`src/rtl/vga_timing_gen.sv`:
```
// Parametrised VGA raster timing generator: h/v counters, sync pulses, visible flag,
// line/frame strobes, frame counter and a pix_ce-qualified delay line for the sync/visible outputs.
module vga_timing_gen #(
  parameter int H_VISIBLE   = 640,
  parameter int H_FRONT     = 16,
  parameter int H_SYNC      = 96,
  parameter int H_BACK      = 48,
  parameter int V_VISIBLE   = 480,
  parameter int V_FRONT     = 10,
  parameter int V_SYNC      = 2,
  parameter int V_BACK      = 33,
  parameter bit HSYNC_POL   = 1'b0,
  parameter bit VSYNC_POL   = 1'b0,
  parameter int PIPE_DELAY  = 0,
  parameter int FRAME_CNT_W = 8,
  localparam int H_TOTAL    = H_VISIBLE + H_FRONT + H_SYNC + H_BACK,
  localparam int V_TOTAL    = V_VISIBLE + V_FRONT + V_SYNC + V_BACK,
  localparam int HW         = $clog2(H_TOTAL),
  localparam int VW         = $clog2(V_TOTAL)
) (
  input  logic                   clk,
  input  logic                   rst,
  input  logic                   pix_ce,
  output logic [HW-1:0]          h_count,
  output logic [VW-1:0]          v_count,
  output logic                   visible,
  output logic                   hsync,
  output logic                   vsync,
  output logic                   line_start,
  output logic                   frame_start,
  output logic [FRAME_CNT_W-1:0] frame_count,
  output logic                   hsync_d,
  output logic                   vsync_d,
  output logic                   visible_d
);

  localparam logic [HW-1:0] H_LAST   = HW'(H_TOTAL - 1);
  localparam logic [VW-1:0] V_LAST   = VW'(V_TOTAL - 1);
  localparam logic [31:0]   HS_START = 32'(H_VISIBLE + H_FRONT);
  localparam logic [31:0]   HS_END   = 32'(H_VISIBLE + H_FRONT + H_SYNC);
  localparam logic [31:0]   VS_START = 32'(V_VISIBLE + V_FRONT);
  localparam logic [31:0]   VS_END   = 32'(V_VISIBLE + V_FRONT + V_SYNC);

  if (H_SYNC <= 0) begin : g_bad_hsync
    $error("vga_timing_gen: H_SYNC must be positive");
  end
  if (V_SYNC <= 0) begin : g_bad_vsync
    $error("vga_timing_gen: V_SYNC must be positive");
  end
  if (PIPE_DELAY < 0 || PIPE_DELAY > 15) begin : g_bad_delay
    $error("vga_timing_gen: PIPE_DELAY must be within 0..15");
  end

  logic [HW-1:0]          h_q, h_d;
  logic [VW-1:0]          v_q, v_d;
  logic [FRAME_CNT_W-1:0] f_q, f_d;
  logic [31:0]            h_ext, v_ext;
  logic                   hs_act, vs_act;

  always_comb begin
    h_d = h_q;
    v_d = v_q;
    f_d = f_q;
    if (pix_ce) begin
      if (h_q == H_LAST) begin
        h_d = '0;
        if (v_q == V_LAST) begin
          v_d = '0;
          f_d = f_q + 1'b1;
        end else begin
          v_d = v_q + 1'b1;
        end
      end else begin
        h_d = h_q + 1'b1;
      end
    end
  end

  always_ff @(posedge clk) begin
    if (rst) begin
      h_q <= '0;
      v_q <= '0;
      f_q <= '0;
    end else begin
      h_q <= h_d;
      v_q <= v_d;
      f_q <= f_d;
    end
  end

  // Decode straight from the counter registers so syncs have zero latency to h/v_count.
  assign h_ext       = 32'(h_q);
  assign v_ext       = 32'(v_q);
  assign hs_act      = (h_ext >= HS_START) && (h_ext < HS_END);
  assign vs_act      = (v_ext >= VS_START) && (v_ext < VS_END);
  assign hsync       = hs_act ? HSYNC_POL : ~HSYNC_POL;
  assign vsync       = vs_act ? VSYNC_POL : ~VSYNC_POL;
  assign visible     = (h_ext < 32'(H_VISIBLE)) && (v_ext < 32'(V_VISIBLE));
  assign line_start  = pix_ce && (h_q == '0);
  assign frame_start = pix_ce && (h_q == '0) && (v_q == '0);
  assign h_count     = h_q;
  assign v_count     = v_q;
  assign frame_count = f_q;

  if (PIPE_DELAY == 0) begin : g_no_delay
    assign hsync_d   = hsync;
    assign vsync_d   = vsync;
    assign visible_d = visible;
  end else begin : g_delay
    logic [PIPE_DELAY-1:0] hs_q, vs_q, vis_q;

    // Reset loads inactive levels so no stale sync pulse drains out after a mid-frame reset.
    always_ff @(posedge clk) begin
      if (rst) begin
        hs_q  <= {PIPE_DELAY{~HSYNC_POL}};
        vs_q  <= {PIPE_DELAY{~VSYNC_POL}};
        vis_q <= '0;
      end else if (pix_ce) begin
        hs_q[0]  <= hsync;
        vs_q[0]  <= vsync;
        vis_q[0] <= visible;
        for (int i = 1; i < PIPE_DELAY; i++) begin
          hs_q[i]  <= hs_q[i-1];
          vs_q[i]  <= vs_q[i-1];
          vis_q[i] <= vis_q[i-1];
        end
      end
    end

    assign hsync_d   = hs_q[PIPE_DELAY-1];
    assign vsync_d   = vs_q[PIPE_DELAY-1];
    assign visible_d = vis_q[PIPE_DELAY-1];
  end

endmodule

```
`config.mk`:
```
export PLATFORM = ihp-sg13g2
export DESIGN_NAME = vga_timing_gen
export DESIGN_NICKNAME = d
export VERILOG_FILES = /design/src/rtl/vga_timing_gen.sv
export SDC_FILE = /design/constraint.sdc
export NUM_CORES = 1
export LEC_CHECK = 0
export ABC_AREA = 1
export BUFFER_PORTS_ARGS = -buffer_cell sg13g2_buf_2
export CAP_MARGIN = 30
export CORE_ASPECT_RATIO = 0.9
export CORE_MARGIN = 30
export CORE_UTILIZATION = 50
export DETAILED_ROUTE_END_ITERATION = 7
export HOLD_SLACK_MARGIN = 0.15
export PLACE_DENSITY = 0.76
export RECOVER_POWER = 100
export REMOVE_ABC_BUFFERS = 1
export SETUP_SLACK_MARGIN = 0.1
export SLEW_MARGIN = 25
export SYNTH_ARGS = -nofsm -noshare
export SYNTH_HDL_FRONTEND = slang
export SYNTH_SLANG_ARGS = --single-unit
```
`constraint.sdc`:
```
create_clock -name clk -period 1.35 [get_ports clk]
set_input_delay 0.135 -clock clk [delete_from_list [all_inputs] [get_ports clk]]
set_output_delay 0.135 -clock clk [all_outputs]
set_load 0.02 [all_outputs]
```
==> flow_metrics.tcl, run 1 <==
set metrics [dict create \
    status "finished, final reports clean" \
    whs_endpoint "h_count[0]" \
    finalSetupViolations 0 \
    clk_pin_slew_ns 0.05 \
    drv_fanout 0 \
    dp_cells 271 \
    vias_per_cell 5.23 \
    fin_cells 288 \
    tns_ns 0 \
    tritoncts "done" \
    post_dp_cell_area_um2 3350 \
    max-slew-margin-rel_pct 91.4 \
    crit_buf_inv 2 \
    chipHeight_um 131 \
    stdcell_area_um2 3480 \
    dieArea_um2 18200 \
    start_kind "register" \
    rsz0062_at_grt "yes" \
    ys_ff_latch 28 \
    postLayoutCoreUtil_pct 64.9 \
    grt_pass1_vias 1463 \
    first_iter_violations 111 \
    metal4_length_um 127 \
    min_period_ns 1.22 \
    worstRegToRegCells 9 \
    grt_antenna_before_repair 0 \
    vias 1505 \
    ys_seq_area_share_pct 48.7 \
    cp_max_fo 6 \
    clk_path_buf_depth 2 \
    grt_pass1_wl_um 8810 \
    min_delay_path_depth 3 \
    drv_slew 0 \
    r2r-start "h_count[0]" \
    crit_path_top_delay_cell "dfrbpq_1" \
    hold_start "pix_ce" \
    p_leak_nw 125 \
    drtPass1Iterations 4 \
    finalHoldViolations 0 \
    yosysMostFrequentCell "nand2_1" \
    path_cells "nand2_1 -> nor2_2 -> nand3_1 -> buf_4 -> nor3_2 -> inv_2 -> nor2b_2 -> nor2_1 -> nor2_1" \
    powerDensity_nw_per_um2 426 \
    finalWirelength_um 5780 \
    hpwl_um 4670 \
    hold_path_class "in -> reg" \
    min_period_over_period_pct 90.2 \
    tapCellCount 0 \
    synth_common_cells "nand2_1 (35), inv_1 (31), dfrbpq_1 (28)" \
    cpMostUsedCell "nor2_1" \
    wire_per_inst_um 20.1 \
    route.metal3.wl_um 2680 \
    maxCapViolations 0 \
    fin_skew_ns 0.00311 \
    avgSynthCellArea_um2 13.7 \
    worstPathArrival_ns 1.29 \
    regToRegSetupSlack_ns 0.13 \
    layout-drive-gt1-share_pct 8.68 \
    yosysTopAreaCellShare_pct 48.7 \
    metal2Wirelength_um 2970 \
    port_buffers 38 \
    fill_cells 313 \
    start_util_pct 52.5 \
    worst_path_dominant_cell_family "simple AND/OR/NAND/NOR gates" \
    vdd_drop_max_v 0.00261 \
    synth_top_area_cell "dfrbpq_1" \
    detail-route-antenna-nets 0 \
    slowest_delay_ns 0.22 \
    track_usage_pct 4.29 \
    syn_area_um2 2810 \
    max_freq_mhz 822 \
    die_w_um 139 \
    rows 18 \
    ys_warn_count 1 \
    core_um2 5360 \
    regToRegEndpoint "v_count[9]" \
    synth_area_leaders "dfrbpq_1 (49%), nand2_1 (9.0%), nor2_1 (6.4%), inv_1 (6.0%), a21oi_1 (5.5%)" \
    grt_overflow_total 0 \
    cts-buffers-inserted 5 \
    end_kind "register" \
    synthToLayoutAreaGrowth_pct 23.5 \
    worst-path-stages 9 \
    synth-main-ff-cell "dfrbpq_1" \
    grt_max_degree 9 \
    htree_levels 2 \
    clock-sinks 28 \
    cp.required_ns 1.42 \
    ys_types 25 \
    io_pins 39 \
    worst_pin_slew_ns 0.215 \
    cts-root-buf "buf_4" \
    fin_nets 293 \
    synth_cells 206 \
    clk_latency_ns 0.19 \
    drc 0 \
    gp_congestion 0.508 \
    path_class "reg -> reg" \
    antennaDiodeCount 0 \
]
cell type report:
class	instances	area, µm²	area share, %
clock buffers	5	72.6	2.09
inverters	34	191	5.48
multi-input cells	138	1210	34.8
flip-flops and latches	28	1380	39.6
tie cells	28	203	5.85
repair buffers	55	426	12.3
routing by layer:
layer / global-route usage (%) / part of all wire (%) / vias to the layer above
Metal1: - / - / 809
Metal2: 9.94 / 51 / 668
Metal3: 7.48 / 46 / 28
Metal4: 0 / 2.2 / 0
Metal5: 0 / 0 / -
power by group:
| part | switching, mW | internal (mW) |
|---|---|---|
| Combinational | 0.0387 | 0.0161 |
| Sequential | 0.00279 | 1.12 |
| Clock | 0.162 | 0.137 |
worst reg2reg max path, delay by kind of cell, from the launching register on:
| kind | cells | stage delay (ns) |
|---|---|---|
| buf+inv | 2 | 0.20 |
| flops | 1 | 0.22 |
| simple gates | 7 | 0.68 |
state kept, by name (all words and copies together), names as in the netlist:
name	cells
h_count	10
frame_count	8
v_count	10
per-stage QoR:
step | hold WS (ns) | worst slack [ns] | power [mW]
after floorplan | 0.194 | 0.249 | 1.17
after global placement | 0.290 | 0.113 | 1.20
after detailed placement | 0.294 | 0.107 | 1.20
after CTS | 0.172 | 0.108 | 1.50
after global routing | 0.196 | 0.0505 | 1.53
final | 0.193 | 0.133 | 1.48
worst max-delay path by stage:
stage	startpoint	endpoint	slack, ns
after floorplan	v_count[5]	vsync	0.25
after detailed placement	h_count[8]	frame_count[1]	0.11
final	h_count[0]	v_count[9]	0.13
after global routing	h_count[0]	frame_count[1]	0.05
after global placement	h_count[8]	frame_count[1]	0.11
after CTS	h_count[1]	v_count[9]	0.11
cells by family after synthesis:
kind of cell | count (synthesis) | synth area share, %
compound gates | 21 | 6.77
simple gates | 116 | 35.4
other cells | 1 | 0.258
buf+inv | 39 | 8.32
xor+xnor | 1 | 0.516
flops | 28 | 48.7
what timing repair did:
action | CTS | global route
hold buffers | 1 | 0
endpoints found under the setup margin | 7 | 22
resized for setup | 2 | 5
endpoints found under the hold margin | 3 | 0
pin swaps | 2 | 4
setup buffers | 3 | 8
placed cells by master (no fill, tap or decap), types with 6 or more instances in the layout:
| master | synthesis | layout |
|---|---|---|
| a21oi_1 | 17 | 17 |
| nor2b_1 | 6 | 6 |
| nand3_1 | 11 | 11 |
| tiehi | 1 | 28 |
| nand2_1 | 35 | 35 |
| nor2_1 | 25 | 23 |
| nor3_1 | 14 | 14 |
| nor2_2 | 4 | 6 |
| inv_1 | 31 | 31 |
| buf_4 | 1 | 7 |
| buf_1 | 4 | 50 |
| dfrbpq_1 | 28 | 26 |
(Power assumes the default switching activity.)
==> run 2, diff against run 1 <==
--- a/config.mk
+++ b/config.mk
@@ -5,7 +5,6 @@
 export SDC_FILE = /design/constraint.sdc
 export NUM_CORES = 1
 export LEC_CHECK = 0
-export ABC_AREA = 1
 export BUFFER_PORTS_ARGS = -buffer_cell sg13g2_buf_2
 export CAP_MARGIN = 30
 export CORE_ASPECT_RATIO = 0.9
==> constraint.sdc (replaced) <==
create_clock -name clk -period 1.35 [get_ports clk]
set_input_delay 0.2025 -clock clk [delete_from_list [all_inputs] [get_ports clk]]
set_output_delay 0.2025 -clock clk [all_outputs]
set_load 0.02 [all_outputs]
==> flow_metrics.tcl, run 2 <==
set metrics [dict create \
    crit_path_top_delay_cell "and4_1" \
    synthSimpleGateAreaFrac_pct 29.1 \
    gp_congestion 0.548 \
    wire_per_inst_um 21.6 \
    ys_warn_count 1 \
    start_kind "register" \
    vias_per_cell 5.08 \
    synth_area_leaders "dfrbpq_1 (49%), xnor2_1 (11%), nor2_1 (6.5%), nor3_1 (5.2%), nor4_1 (3.9%)" \
    io_pins 39 \
    vias 1315 \
    ctsHoldBuffers 0 \
    ys_ff_latch 28 \
    drv_slew 0 \
    core_um2 5320 \
    regToRegEndpoint "v_count[7]" \
    powerDensity_nw_per_um2 411 \
    synth_common_cells "dfrbpq_1 (28), nor2_1 (25), xnor2_1 (21)" \
    mostFrequentLayoutCells "buf_2 (38), tiehi (28), buf_1 (27)" \
    syn_area_um2 2780 \
    total_power_mw 1.51 \
    worstPathArrival_ns 1.08 \
    path_cells "or2_2 -> nor2_2 -> nand2_2 -> nor4_2 -> and4_1 -> buf_8" \
    final_common_cell "buf_2" \
    hold_path_class "in -> reg" \
    detail-route-antenna-nets 0 \
    synth-compound-area-share_pct 2.09 \
    area.sequential_um2 1380 \
    layout-drive-gt1-share_pct 25.9 \
    dieArea_um2 18100 \
    r2r-start "h_count[6]" \
    rows 18 \
    min_period_ns 1.28 \
    port_buffers 38 \
    ys_seq_area_share_pct 49.3 \
    stdcell_area_um2 3670 \
    max-slew-margin-rel_pct 93.1 \
    fin_skew_ns 0.00335 \
    clk_latency_ns 0.20 \
    dp_cells 246 \
    clk_pin_slew_ns 0.05 \
    synth_cells 168 \
    use_metal2_pct 10.5 \
    slowest_delay_ns 0.19 \
    grt_max_degree 9 \
    die_w_um 139 \
    fin_cells 259 \
    clock-sinks 28 \
    chipHeight_um 131 \
    cts-buffers-inserted 5 \
    end_kind "output pin" \
    synth-main-ff-cell "dfrbpq_1" \
    ys_types 29 \
    start_util_pct 52.3 \
    grt_overflow_total 0 \
    worst_pin_slew_ns 0.172 \
    fin_nets 264 \
    htree_levels 2 \
    track_usage_pct 4.14 \
    path_class "reg -> out" \
    fill_cells 260 \
    grt_antenna_before_repair 0 \
    drv_fanout 0 \
    vdd_drop_max_v 0.00459 \
    yosysTopAreaCellShare_pct 49.3 \
    whs_endpoint "v_count[6]" \
    finalWirelength_um 5600 \
    yosysMostFrequentCell "dfrbpq_1" \
    tapCellCount 0 \
    cp_max_fo 3 \
    synthXorXnorAreaFrac_pct 13.6 \
    grt.busiest_layer "Metal2" \
    grt_pass1_vias 1348 \
    p_leak_nw 121 \
    rsz0062_at_grt "yes" \
    drtPass1Iterations 4 \
    synth_top_area_cell "dfrbpq_1" \
    cts-root-buf "buf_4" \
    cp.required_ns 1.15 \
    hold_start "rst" \
    multi_input_area_um2 1340 \
    tritoncts "done" \
    min_delay_path_depth 2 \
    grt_pass1_wl_um 8520 \
    min_period_over_period_pct 94.9 \
    post_dp_cell_area_um2 3390 \
    use_metal4_pct 0 \
    antennaDiodeCount 0 \
    metal3_usage_pct 6.50 \
    regToRegSetupSlack_ns 0.15 \
    synthMuxAreaShare_pct 0 \
    drc 0 \
    finalSetupViolations 0 \
    finalHoldViolations 0 \
    worstRegToRegCells 7 \
    hpwl_um 4370 \
    clk_path_buf_depth 2 \
    status "finished, final reports clean" \
    maxCapViolations 0 \
    synth_comb_area_leader "simple AND/OR/NAND/NOR gates" \
    synthToLayoutAreaGrowth_pct 31.8 \
    first_iter_violations 45 \
    avgSynthCellArea_um2 16.6 \
    max_freq_mhz 781 \
]
## run 2: cell count changes after synthesis, sizes merged, moves of 4 or more
cell / before / now
a21oi: 17 / 1
buf: 5 / 10
inv: 34 / 10
nand2: 37 / 14
nand2b: 5 / 1
nand3: 11 / 6
nor2: 29 / 25
nor2b: 8 / 1
nor4: 1 / 13
xnor2: 1 / 21
xor2: 0 / 5
## run 2: what timing repair did
item | in CTS | in global routing
pin swaps | 2 | 7
setup buffers | 0 | 8
endpoints found under the setup margin | 10 | 25
resized for setup | 9 | 19
## run 2: cells by family (layout without fill, tap and decap cells)
group                  Yosys count  after routing
flip-flops                      28             28
AO/OA/AOI/OAI                    6              6
XOR/XNOR                        26             26
other                            1             28
AND/OR/NAND/NOR                 87             87
buffers and inverters           20             84
## run 2: cell type report
type                            count  area share, %
Tie cell                           28           5.54
Inverter                           10           1.48
Timing Repair Buffer               69           16.8
Clock buffer                        5           1.98
Multi-Input combinational cell    119           36.6
Sequential cell                    28           37.6
## run 2: where the power goes
group / internal, mW / switching (mW) / total (mW)
combinational: 0.0325 / 0.0428 / 0.0753
sequential: 1.13 / 0.00354 / 1.13
clock: 0.137 / 0.167 / 0.304
total: 1.30 / 0.213 / 1.51
## run 2: how the worst max path moves through the flow
stage	start	to	slack (ns)
after global placement	pix_ce	v_count[9]	0.08
after CTS	h_count[5]	frame_start	0.06
after floorplan	h_count[0]	v_count[9]	-0.13
final	h_count[6]	frame_start	0.07
after global routing	h_count[6]	frame_start	-0.02
after detailed placement	pix_ce	frame_count[4]	0.04
## run 2: per-stage QoR
| stage | setup TNS [ns] | utilization (%) | hold WS [ns] | setup slack [ns] |
|---|---|---|---|---|
| 3_5_place_dp | 0 | 63.6 | 0.317 | 0.0371 |
| 2_1_floorplan | -1.42 | - | 0.255 | -0.132 |
| 4_1_cts | 0 | 65.9 | 0.170 | 0.0611 |
| 6_report | 0 | 68.9 | 0.226 | 0.0690 |
| 5_1_grt | -0.0195 | 68.9 | 0.243 | -0.0195 |
| 3_3_place_gp | 0 | 63.6 | 0.316 | 0.0794 |
## run 2: metal layers
layer	wire length, µm	part of all wire, %
Metal5	0	0
Metal4	57	1.0
Metal3	2310	41
Metal2	3230	58
## run 2: critical path, delay by kind of cell, from the launching register on
| kind | cells | cell delay (ns) |
|---|---|---|
| simple gates | 5 | 0.61 |
| flops | 1 | 0.18 |
| buf+inv | 1 | 0.09 |
==> run 3, diff against run 2 <==
==> constraint.sdc (replaced) <==
create_clock -name clk -period 1.3 [get_ports clk]
set_input_delay 0.195 -clock clk [delete_from_list [all_inputs] [get_ports clk]]
set_output_delay 0.195 -clock clk [all_outputs]
set_load 0.02 [all_outputs]
==> flow_metrics.tcl, run 3 (synthesis results as in run 2) <==
set metrics [dict create \
    internal-power_mw 1.34 \
    first_iter_violations 98 \
    crit_path_top_delay_cell "dfrbpq_2" \
    drc 0 \
    start_kind "register" \
    chipHeight_um 131 \
    path_cells "nor4_2 -> nand2_2 -> nor4_2 -> and4_1 -> buf_8" \
    detail-route-antenna-nets 0 \
    core_um2 5320 \
    hold_slack_ns 0.223 \
    clock-sinks 28 \
    route.metal3.wl_um 2300 \
    powerDensity_nw_per_um2 417 \
    rows 18 \
    rsz0062_at_grt "yes" \
    synthToLayoutAreaGrowth_pct 35.1 \
    stdcell_area_um2 3760 \
    min_period_over_period_pct 98.1 \
    min_period_ns 1.28 \
    dieArea_um2 18100 \
    metal4_length_um 152 \
    regToRegSetupSlack_ns 0.07 \
    grt_max_degree 9 \
    status "finished, final reports clean" \
    mostFrequentLayoutCells "buf_1 (57), tiehi (28), nor2_1 (24), dfrbpq_1 (24), xnor2_1 (21)" \
    path_class "reg -> out" \
    post_dp_cell_area_um2 3420 \
    slowest_delay_ns 0.20 \
    tritoncts "done" \
    max-slew-margin-rel_pct 91.6 \
    hpwl_um 4590 \
    vdd_drop_max_v 0.00234 \
    htree_levels 2 \
    fin_nets 270 \
    drtPass1Iterations 4 \
    hold_path_class "in -> reg" \
    worstPathArrival_ns 1.08 \
    cp.required_ns 1.11 \
    port_buffers 38 \
    share_comb_of_total_power_pct 5.1 \
    clk_latency_ns 0.20 \
    start_util_pct 52.3 \
    cts-buffers-inserted 5 \
    finalWirelength_um 6110 \
    tapCellCount 0 \
    fill_cells 272 \
    max_freq_mhz 784 \
    clkPwrFrac_pct 20.0 \
    die_w_um 139 \
    ctsHoldBuffers 0 \
    power_frac_seq_pct 74.9 \
    cpMostUsedCell "nor4_2" \
    maxCapViolations 0 \
    clk_pin_slew_ns 0.05 \
    io_pins 39 \
    grt_pass1_wl_um 9140 \
    fin_skew_ns 0.00591 \
    worst_pin_slew_ns 0.210 \
    clk_path_buf_depth 2 \
    end_kind "output pin" \
    p_leak_nw 113 \
    wire_per_inst_um 23.1 \
    grt_pass1_vias 1333 \
    cts-root-buf "buf_4" \
    drv_fanout 0 \
    switching_share_pct 14.2 \
    finalSetupViolations 0 \
    gp_congestion 0.547 \
    track_usage_pct 4.47 \
    grt_antenna_before_repair 0 \
    layout-drive-gt1-share_pct 20.4 \
    cp_max_fo 4 \
    finalHoldViolations 0 \
    final_common_cell "buf_1" \
    vias 1380 \
    total_power_mw 1.57 \
    grt_overflow_total 0 \
    drv_slew 0 \
    vias_per_cell 5.21 \
    metal2Wirelength_um 3650 \
    switchingPower_uw 222 \
    tns_ns 0 \
    antennaDiodeCount 0 \
]
-- run 3: cell types whose count changed in the layout (fill, tap and decap cells not counted), sizes merged --
cell	change
buf	+6
-- run 3: final cells by class --
cell class	instances	area, µm²	area share [%]
clock buffer	5	72.6	1.93
multi-input combinational	119	1420	37.7
tie	28	203	5.41
inverter	10	56.2	1.50
sequential	28	1380	36.7
timing repair buffer	75	631	16.8
-- run 3: stage by stage --
| stage | instances | utilization, % | worst slack [ns] |
|---|---|---|---|
| after CTS | 259 | 68.2 | 0.0426 |
| after global routing | 265 | 70.6 | -0.0864 |
| after global placement | 251 | 64.3 | 0.0718 |
| final | 265 | 70.6 | 0.0248 |
| after floorplan | 185 | - | -0.182 |
| after detailed placement | 251 | 64.3 | 0.00427 |
-- run 3: power groups by stage --
stage	Sequential [mW]	Clock (mW)	Combinational, mW
after floorplan	1.19	0	0.0248
after global placement	1.19	0	0.0615
after detailed placement	1.19	0	0.0631
after CTS	1.17	0.327	0.0724
after global routing	1.17	0.354	0.0896
final	1.17	0.314	0.0805
-- run 3: final timing paths --
| kind | start | endpoint | depth (start not counted) |
|---|---|---|---|
| setup / recovery | h_count[2] | frame_start | 5 |
| setup reg to reg | h_count[2] | frame_count[2] | 7 |
| hold reg to reg | frame_count[7] | frame_count[7] | 2 |
| hold / removal | rst | v_count[1] | 2 |
-- run 3: metal layers --
| layer | global-route usage (%) | vias to the layer above | share of wire (%) |
|---|---|---|---|
| Metal5 | 0 | - | 0.31 |
| Metal4 | 0 | 2 | 2.5 |
| Metal3 | 6.48 | 26 | 38 |
| Metal2 | 12.0 | 598 | 60 |
| Metal1 | - | 754 | - |
-- run 3: repair_timing --
action                                  CTS  global route
resized for setup                        16            37
setup buffers                             3             6
endpoints found under the setup margin   16            25
hold endpoints to repair                  0             0
cloned                                    0             0
pin swaps                                 3            14
-- run 3: critical path: cells and delay by family (launching register included) --
family | cells | cell delay [ns]
buffers and inverters | 1 | 0.09
flip-flops | 1 | 0.20
AND/OR/NAND/NOR | 4 | 0.60
